<file path="config.mk">
export PLATFORM = asap7
export DESIGN_NAME = hls_deadlock_axis_monitor
export DESIGN_NICKNAME = d
export VERILOG_FILES = /design/src/rtl/hls_deadlock_pkg.sv /design/src/rtl/hls_deadlock_chan_timer.sv /design/src/rtl/hls_deadlock_axis_monitor.sv
export SDC_FILE = /design/constraint.sdc
export NUM_CORES = 1
export LEC_CHECK = 0
export ABC_AREA = 1
export BUFFER_PORTS_ARGS = -buffer_cell BUFx2_ASAP7_75t_R
export CORE_UTILIZATION = 40
export CORNER = TC
export CTS_CLUSTER_SIZE = 10
export DETAILED_ROUTE_END_ITERATION = 12
export PLACE_DENSITY = 0.72
export SYNTH_ARGS = -nofsm -noshare
export SYNTH_HDL_FRONTEND = slang
export SYNTH_SLANG_ARGS = --single-unit
</file>
<file path="constraint.sdc">
# times in ps, capacitances in fF
create_clock -name clock -period 380 [get_ports clock]
set_clock_uncertainty 10 [all_clocks]
set_input_delay 76 -clock clock [delete_from_list [all_inputs] [get_ports clock]]
set_output_delay 76 -clock clock [all_outputs]
set_load 2 [all_outputs]
</file>
<file path="src/rtl/hls_deadlock_pkg.sv">
// Shared types and helpers for the HLS dataflow deadlock monitor.
// Contents: monitor state enum (IDLE, SUSPECT, BLOCKED) and first_set_idx().
// Latency: n/a (declarations only). Backpressure: n/a.
package hls_deadlock_pkg;

  typedef enum logic [1:0] {
    IDLE    = 2'd0,
    SUSPECT = 2'd1,
    BLOCKED = 2'd2
  } mon_state_t;

  // Index+1 of the lowest set bit of mask, 0 when mask is empty.
  // Scanning from the top down lets the lowest set bit overwrite last.
  function automatic logic [5:0] first_set_idx(input logic [31:0] mask);
    logic [5:0] idx;
    idx = '0;
    for (int i = 31; i >= 0; i--) begin
      if (mask[i]) idx = 6'(i + 1);
    end
    return idx;
  endfunction

endpackage

</file>
<file path="src/rtl/hls_deadlock_chan_timer.sv">
// Persistence timer for one AXIS channel: counts consecutive stalled cycles.
// Latency: confirmed is 1 cycle after the THRESHOLD-th stalled cycle; confirm_next is
// combinational. Backpressure: none, purely observes block_sig.
// Ports: clock, reset (sync, active-high), clear (sync rearm), block_sig (channel stalled),
//        confirmed (registered timer == THRESHOLD), confirm_next (timer reaches THRESHOLD
//        at the coming edge).
module hls_deadlock_chan_timer #(
  parameter int THRESHOLD = 1
) (
  input  logic clock,
  input  logic reset,
  input  logic clear,
  input  logic block_sig,
  output logic confirmed,
  output logic confirm_next
);

  localparam int TW = $clog2(THRESHOLD + 1);
  localparam logic [TW-1:0] TH = TW'(THRESHOLD);

  logic [TW-1:0] timer;
  logic [TW-1:0] timer_nxt;

  // Any cycle without a stall restarts the count from zero.
  always_comb begin
    timer_nxt = '0;
    if (block_sig) begin
      timer_nxt = (timer == TH) ? TH : timer + TW'(1);
    end
  end

  always_ff @(posedge clock) begin
    if (reset || clear) begin
      timer <= '0;
    end else begin
      timer <= timer_nxt;
    end
  end

  assign confirmed    = (timer == TH);
  // Lets the monitor commit to BLOCKED on the same edge the timer saturates.
  assign confirm_next = (timer_nxt == TH);

endmodule

</file>
<file path="src/rtl/hls_deadlock_axis_monitor.sv">
// Deadlock monitor for one HLS dataflow region: flags AXIS / sub-instance stalls that persist.
// Latency: stall held from cycle t -> block at the edge after cycle t+THRESHOLD-1.
// Backpressure: none, observe-only; block feeds the parent monitor.
// Ports: clock, reset (sync, active-high, wins over clear), axis_block_sigs[NUM_AXIS],
//        inst_idle_sigs[NUM_INST], inst_block_sigs[NUM_INST], clear (rearm, keeps event_cnt),
//        axis_block_info (confirmed mask while blocked), first_idx (lowest confirmed ch + 1),
//        block (registered deadlock flag), event_cnt (saturating BLOCKED-entry count).
// Config macro: HLS_DEADLOCK_STICKY_EN -> BLOCKED left only via clear/reset, info ORs up.
module hls_deadlock_axis_monitor
  import hls_deadlock_pkg::*;
#(
  parameter int NUM_AXIS  = 1,
  parameter int NUM_INST  = 2,
  parameter int THRESHOLD = 1,
  parameter int CNT_W     = 16,
  localparam int FI_W     = $clog2(NUM_AXIS + 1)
) (
  input  logic                clock,
  input  logic                reset,
  input  logic [NUM_AXIS-1:0] axis_block_sigs,
  input  logic [NUM_INST-1:0] inst_idle_sigs,
  input  logic [NUM_INST-1:0] inst_block_sigs,
  input  logic                clear,
  output logic [NUM_AXIS-1:0] axis_block_info,
  output logic [FI_W-1:0]     first_idx,
  output logic                block,
  output logic [CNT_W-1:0]    event_cnt
);

  logic [NUM_AXIS-1:0] confirmed;
  logic [NUM_AXIS-1:0] hit;
  mon_state_t          state;
  mon_state_t          state_nxt;
  logic                cond;
  logic                enter;

  for (genvar i = 0; i < NUM_AXIS; i++) begin : g_chan
    hls_deadlock_chan_timer #(
      .THRESHOLD(THRESHOLD)
    ) u_timer (
      .clock       (clock),
      .reset       (reset),
      .clear       (clear),
      .block_sig   (axis_block_sigs[i]),
      .confirmed   (confirmed[i]),
      .confirm_next(hit[i])
    );
  end

  // All instances idle means the region has finished, so nothing counts as a deadlock.
  assign cond = ((|hit) || (|inst_block_sigs)) && !(&inst_idle_sigs);

  always_comb begin
    state_nxt = state;
    case (state)
      IDLE: begin
        if (cond) state_nxt = BLOCKED;
        else if (|axis_block_sigs) state_nxt = SUSPECT;
      end
      SUSPECT: begin
        if (cond) state_nxt = BLOCKED;
        else if (!(|axis_block_sigs)) state_nxt = IDLE;
      end
      BLOCKED: begin
`ifdef HLS_DEADLOCK_STICKY_EN
        state_nxt = BLOCKED;
`else
        if (!cond) state_nxt = IDLE;
`endif
      end
      default: state_nxt = IDLE;
    endcase
  end

  assign enter = (state != BLOCKED) && (state_nxt == BLOCKED);

  always_ff @(posedge clock) begin
    if (reset || clear) begin
      state <= IDLE;
    end else begin
      state <= state_nxt;
    end
  end

  always_ff @(posedge clock) begin
    if (reset || clear) begin
      first_idx <= '0;
    end else if (enter) begin
      first_idx <= FI_W'(first_set_idx(32'(hit)));
    end else if (state_nxt != BLOCKED) begin
      first_idx <= '0;
    end
  end

  // clear suppresses the increment of a simultaneous entry.
  always_ff @(posedge clock) begin
    if (reset) begin
      event_cnt <= '0;
    end else if (enter && !clear && (event_cnt != {CNT_W{1'b1}})) begin
      event_cnt <= event_cnt + CNT_W'(1);
    end
  end

  assign block = (state == BLOCKED);

`ifdef HLS_DEADLOCK_STICKY_EN
  logic [NUM_AXIS-1:0] info_acc;

  always_ff @(posedge clock) begin
    if (reset || clear) begin
      info_acc <= '0;
    end else begin
      info_acc <= axis_block_info;
    end
  end

  assign axis_block_info = block ? (info_acc | confirmed) : '0;
`else
  assign axis_block_info = block ? confirmed : '0;
`endif

endmodule

</file>
==> metrics list, run 1 <==
- Outcome: completed
- Maximum single-stage delay on the critical path: 78 ps
* Power density over cell area: 4880 mW/mm^2
- Initial core utilization: 41.3%
- For this run, the number of Yosys warnings is 1.
* Flop and latch count out of synthesis: 20
* M3 wire len: 146 um
* Number of distinct library cells after synthesis: 22
* Number of antenna diodes: 0
- Startpoint-to-endpoint class of the critical path: flip-flop to flip-flop
- Number of ports placed on the die boundary: 27
- Setup violations remaining at the end of the flow were counted as 0.
* Netlist area before placement: 19.3 um^2
* Final ANT Viol Nets: 0
- Fill cells in the final layout number approximately 280.
- Entering global routing, the biggest net connects 16 pins.
- The net count of the finished layout is 195.
- After routing, the total negative slack on setup checks comes to 0 ps.
* Sequential share of the synthesized area: 30.3%
- Top fanout value on the critical path: 11
- In the finished design, the share of the clock period the worst path needs comes to 82.7%.
- In this run the static leakage power is 19.2 nW.
- Row Count: 25
* CTS tree: done
- CTS built an H-tree with a depth of 1.
- In this run the worst hold path is classified as input pin to flip-flop.
* Most used cell, CP: NOR2x2_ASAP7_75t_R
- For the worst setup path, the data arrival time is 342 ps.
- CTS buffer count: 3
- Port buffering added 26 buffers.
- The number of hold buffers added after CTS was 0.
* Library cell used as clock root buffer: BUFx2_ASAP7_75t_R
- In this run the deepest clock path goes through 2 buffers.
- The die covers 79.9 um^2.
- Cells with a size suffix above 1 make up 33.3% of the layout.
- Measured against its own limit, the worst slew margin works out to between 60 and 70%.
- Once placement completed, the tool counted placed cells totaling 232.
* Drt wl/cell: 1.30 um
* RSZ-0062 raised after global routing: false
* Total count of max-transition violations in the final report: 0
- Clock latency on the worst-skew pair, taken at its later pin, is 48 ps.
* Launching element type of the critical path: flip-flop
- Remaining global-route overflow: 0
- Storage element area: between 5 and 6 um^2
* Final wirelength: 307 um
* Net Count, Synth: 167
- Setup Fix Bufs, Post-CTS: 0
- Area of the multi-input gates: 11.7 um^2
- The die is 8.94 um tall.
* Setup slack of the worst register-to-register path: 66 ps
- In the routed layout, each cell is associated on average with a via count of 5.22.
- Wire length of the first global-routing pass: 529 um
- Final Hold Vio Count: 0
- The tree built by TritonCTS fans out to 20 sinks.
- Detailed-routing iteration count for the pre-antenna-repair pass: 2
- Gate count of the mapped netlist: ~160
* Worst supply voltage drop on vdd: about 1600 uV
- After the first detailed-routing iteration, the DRC count stood at 18.
- After the flow finishes, the layout carries non-filler instances totaling ~240.
- Slew of the pin with the lowest slew margin: 96.7 ps
* Amount of wire on M4 after detailed routing: about 25 um
* Count of max-cap constraint violations: 0
- Clock-pin slew was measured on the worst setup and hold paths at roughly 38 ps.
* Dpl hpwl: 254 um
- The floorplan step set the die width to 8.94 um.
* M2 WL: 127 um
* Layout area overhead: 16.8%
- The final route contains 1231 vias.
* Crit path time final: 314 ps
- The number of global-route vias before repair is between 1k and 1.5k.
* Element type at the critical path end: flip-flop
* Total track usage: 5.15%
- The average instance in the mapped netlist occupies 0.121 um^2.
- Drc violations: 0
* WP data required: 408 ps
- Area of the core region: 46.7 um^2
- Last weighted congestion value of the routability-driven placer: approximately 0.5
- Based on the critical path, the design can be clocked at up to 3180 MHz.
- Resize count post-CTS: 0
* CP Cell Sequence: NOR2x2 -> NAND2x2 -> NOR2x2 -> AOI21x1 -> BUFx6f -> XOR2x2 -> NOR2x1
* Slowest cell on the critical path: DFFHQNx1_ASAP7_75t_R
==> cell type report <==
class | instances | share of cell area, %
clock inverters | 1 | 0.324
flip-flops and latches | 20 | 25.9
clock buffers | 3 | 0.972
multi-input cells | 111 | 52.0
inverters | 24 | 5.25
repair buffers | 27 | 9.07
well taps | 50 | 6.48
==> power breakdown <==
| group | leakage (nW) | switching [mW] | internal, mW |
|---|---|---|---|
| logic | 14.5 | 0.00946 | 0.00597 |
| registers | 4.40 | 0.00117 | 0.0630 |
| clock network | 0.281 | 0.0207 | 0.00931 |
| total | 19.2 | 0.0313 | 0.0783 |
==> registers in the layout, summed over array words and instances (netlist names) <==
register	cells
state	2
event_cnt	16
g_chan.u_timer.confirmed	1
first_idx	1
==> cell usage after synthesis, drive strengths merged <==
cell,number,area [um^2]
AND2,8,0.700
AND3,4,0.350
AND4,1,0.102
AO21,1,0.0875
AOI21,17,1.98
BUF,4,0.554
DFFHQN,20,5.83
INV,24,1.18
NAND2,34,3.15
NAND3,2,0.321
NOR2,25,2.36
NOR3,2,0.321
OA211,1,0.117
OAI21,5,0.583
OR3,2,0.175
XOR2,9,1.44
==> cell families (layout without fill, tap and decap cells) <==
logic type / count (synthesis) / in the layout / share of synthesized area (%)
AO/OA/AOI/OAI: 24 / 24 / 14.4
XOR/XNOR: 9 / 9 / 7.49
buffers and inverters: 28 / 55 / 9.01
flip-flops: 20 / 20 / 30.3
AND/OR/NAND/NOR: 78 / 78 / 38.8
==> critical path, delay by kind of cell, from the launching register on <==
family / cells / cell delay [ps]
AO/OA/AOI/OAI: 1 / 51
AND/OR/NAND/NOR: 4 / 88
XOR/XNOR: 1 / 31
flip-flops: 1 / 78
buffers and inverters: 1 / 40
==> through the flow <==
stage	setup WS (ps)	hold WS, ps	area (um^2)	power [mW]	util, %
2_1_floorplan	94.1	48.8	19.3	0.0805	-
3_3_place_gp	72.8	52.5	22.2	0.0825	47.6
3_5_place_dp	66.4	53.1	22.2	0.0826	47.6
4_1_cts	65.1	27.3	22.5	0.111	48.2
5_1_grt	53.6	26.0	22.5	0.113	48.2
6_report	65.9	29.6	22.5	0.110	48.2
==> cells in the final DEF (no fill, tap or decap), types with 4 or more instances in the layout <==
cell type	n
AND2x2_ASAP7_75t_R	8
AND3x1_ASAP7_75t_R	4
AOI21x1_ASAP7_75t_R	17
BUFx2_ASAP7_75t_R	29
DFFHQNx1_ASAP7_75t_R	20
INVx1_ASAP7_75t_R	17
INVx2_ASAP7_75t_R	6
NAND2x1_ASAP7_75t_R	31
NOR2x1_ASAP7_75t_R	22
OAI21x1_ASAP7_75t_R	5
XOR2x2_ASAP7_75t_R	9
==> final timing paths <==
check                     from       endpoint  cells past startpoint
max reg2reg       event_cnt[0]   event_cnt[0]                      7
min          inst_idle_sigs[0]       state[0]                      2
max               event_cnt[0]   event_cnt[0]                      7
min reg2reg      event_cnt[15]  event_cnt[15]                      1
==> per-layer routing <==
| metal | share of wire, % | track usage, % |
|---|---|---|
| M2 | 41 | 11.0 |
| M3 | 48 | 10.2 |
| M4 | 8.1 | 2.83 |
| M5 | 2.6 | 1.04 |
| M6 | 0 | 0 |
| M7 | 0 | 0 |
Power figures use the tool's default switching activity.
==> inputs of run 2 (changes only) <==
- PLACE_DENSITY: 0.72 -> 0.74
- clock period: 380 -> 260 ps (I/O delays scaled with it)
==> metrics list, run 2 (synthesized netlist as in run 1, its figures left out) <==
- The global-route wire length before repair is 554 um (+4.7%).
- Count of buffers inserted at the top-level ports: 26 (unchanged)
- H-tree depth reported by CTS: 1 (unchanged)
- Area of the multi-input gates: 11.8 um^2 (+1.0%)
- Slew of the pin with the lowest slew margin: 62.4 ps (-34.4 ps)
* Power density over cell area: 6750 mW/mm^2 (+39%)
* Number of ports placed on the die boundary: 27 (unchanged)
- Number of fillers in the final layout: 259 (-6.8%)
- Clock-pin slew of the registers on the worst-case setup and hold paths: 41 ps (+3 ps)
- The total clock sinks is 20 (unchanged).
- More flip-flops sit in one register than any other, and that register is event_cnt.
* Final wirelength: 343 um (+12%)
- The number of rows created at floorplan is 25 (unchanged).
- Data arrival time of the critical path: 191 ps (-151 ps)
* Number of antenna diodes: 0 (unchanged)
- The library cell used most frequently in the layout, excluding fill and tap cells, is BUFx2_ASAP7_75t_R.
- The remaining routing DRC violations was 0 (unchanged).
- Fraction of layout cells with a size suffix above 1: 43.6% (+10 points)
- The final cell area excluding filler cells came to 24.8 um^2 (+10%).
* CTS Buffer Depth: 2 (unchanged)
- Final Hold Vio Count: 0 (unchanged)
* Count of max-cap constraint violations: 0 (unchanged)
* CTS buffer count: 3 (unchanged)
- Walking the worst path, the cells encountered are BUFx3 -> INVx2 -> BUFx2.
- From synthesis to final layout, the design area changed by 28.8%.
* Element type at the critical path end: output port
- The post-layout total power was 0.168 mW (+53%).
* Library cell used as clock root buffer: BUFx2_ASAP7_75t_R
- Final Worst Setup Slack: 7.43 ps (-58.5 ps)
* Number of flip-flops in the largest register: 16 (unchanged)
- Lkg Pwr: 23.9 nW (+24%)
* Remaining global-route overflow: 0 (unchanged)
- The final setup violation count is 0 (unchanged).
- Number of cells traversed by the worst register-to-register path: 7 (unchanged)
- Top fanout value on the critical path: 3 (-8)
- Routed vias/inst: 5.30 (+1.6%)
- The largest stage delay on the critical path was 73 ps (-4 ps).
- The worst setup slack after placement is 3.25 ps (-63.2 ps).
* Initial core utilization: 41.3% (unchanged)
- Detailed-routing iteration count for the pre-antenna-repair pass: 2 (unchanged)
- The width of the chip is 8.94 um (unchanged).
- Of the available clock period, the critical path in the final layout requires 97.1%.
- Total via count in the routed design: 1383 (+12%)
- The slowest stage of the critical path is the DFFHQNx2_ASAP7_75t_R cell.
- Dpl hpwl: 274 um (+7.8%)
- The source-to-sink clock delay at the later pin of the worst-skew pair is 50 ps (+2 ps).
- Last weighted congestion value of the routability-driven placer: 0.501 (about the same)
- Path class of the lowest-slack min-delay path: input pin to flip-flop
- Hold depth: 2 (unchanged)
- The flow ran to the end, and the final reports show no timing, DRC or antenna violations.
- Drt wl/cell: 1.31 um (+1.0%)
- Final ANT Viol Nets: 0 (unchanged)
- Starting DRT DRC Count: 4 (-14)
- The aggregate global-route resource usage was 5.55% (+0.40 points).
- The worst setup path is launched from a flip-flop.
* Vias in the first global route: 1330 (+4.8%)
- Counting I/O delays and the setup requirement, the final critical path takes 253 ps.
- Storage element area: 5.85 um^2 (+0.25%)
- Derived from the worst setup path, the maximum achievable clock frequency is 3960 MHz.
* Post-DP Area: 23.9 um^2 (+7.4%)
- WP data required: 198 ps (-210 ps)
- The layout net count was 220 (+13%).
- The vertical die dimension came to 8.94 um (unchanged).
- The core region area came to 46.7 um^2 (unchanged).
- The final max-slew violation count came to 0 (unchanged).
- Total die area: 79.9 um^2 (unchanged)
* CTS tree: done
* Startpoint-to-endpoint class of the critical path: flip-flop to output port
- The largest registers in the layout are event_cnt x16, state x2.
* Worst supply voltage drop on vdd: 1800 uV (+14%)
- Highest-count cells in the layout ignoring fill and taps: 30 x BUFx2_ASAP7_75t_R, 29 x NAND2x1_ASAP7_75t_R, 23 x BUFx3_ASAP7_75t_R
- The largest net degree at the start of global routing came to 14 (-2).
- The worst-case headroom to the max-slew limit was 80.5% (+11 points).
[run 2: path summary, 6_finish.rpt]
| path | start | end | slack, ps |
|---|---|---|---|
| min reg2reg | event_cnt[15] | event_cnt[15] | 53 |
| max reg2reg | event_cnt[10] | event_cnt[0] | 11 |
| max | event_cnt[8] | event_cnt[8] | 7 |
| min | inst_idle_sigs[0] | state[0] | 3 |
[run 2: what timing repair did]
item | in CTS | in global routing
setup buffers | 2 | 3
gates resized for setup | 0 | 4
pin swaps | 1 | 3
cloned | 0 | 2
hold buffers | 0 | 0
setup endpoints to repair | 7 | 11
[run 2: metal layers]
layer | up-vias | wire length, um | global-route usage, %
M1 | 589 | - | -
M2 | 727 | 135 | 11.2
M3 | 56 | 163 | 11.1
M4 | 11 | 32 | 3.10
M5 | 0 | 12 | 1.59
M6 | 0 | 0 | 0
M7 | - | 0 | 0
[run 2: cell type report]
type                    instances  area share [%]
clock buffers                   3           0.881
multi-input cells             111            47.6
repair inverters                1           0.294
well taps                      50            5.88
flip-flops and latches         20            23.6
repair buffers                 51            16.6
clock inverters                 1           0.294
inverters                      24            4.88
[run 2: per-stage QoR]
stage | hold WS, ps | util (%) | TNS (ps) | instances
floorplan | 44.8 | - | -235 | 159
global placement | 52.3 | 51.1 | 0 | 250
detailed placement | 54.9 | 51.1 | 0 | 250
CTS | 1.55 | 52.1 | 0 | 256
global route | 0.469 | 53.2 | -1.28 | 261
finish | 2.74 | 53.2 | 0 | 261
[run 2: report_power, final]
group          switching, mW  internal [mW]  total [mW]
logic                 0.0157         0.0121      0.0278
clock network         0.0328         0.0136      0.0465
registers            0.00119         0.0921      0.0933
total                 0.0498          0.118       0.168
[run 2: critical path, delay by kind of cell, from the launching register on]
kind | cells | cell delay (ps)
buffers and inverters | 3 | 67
flip-flops | 1 | 73
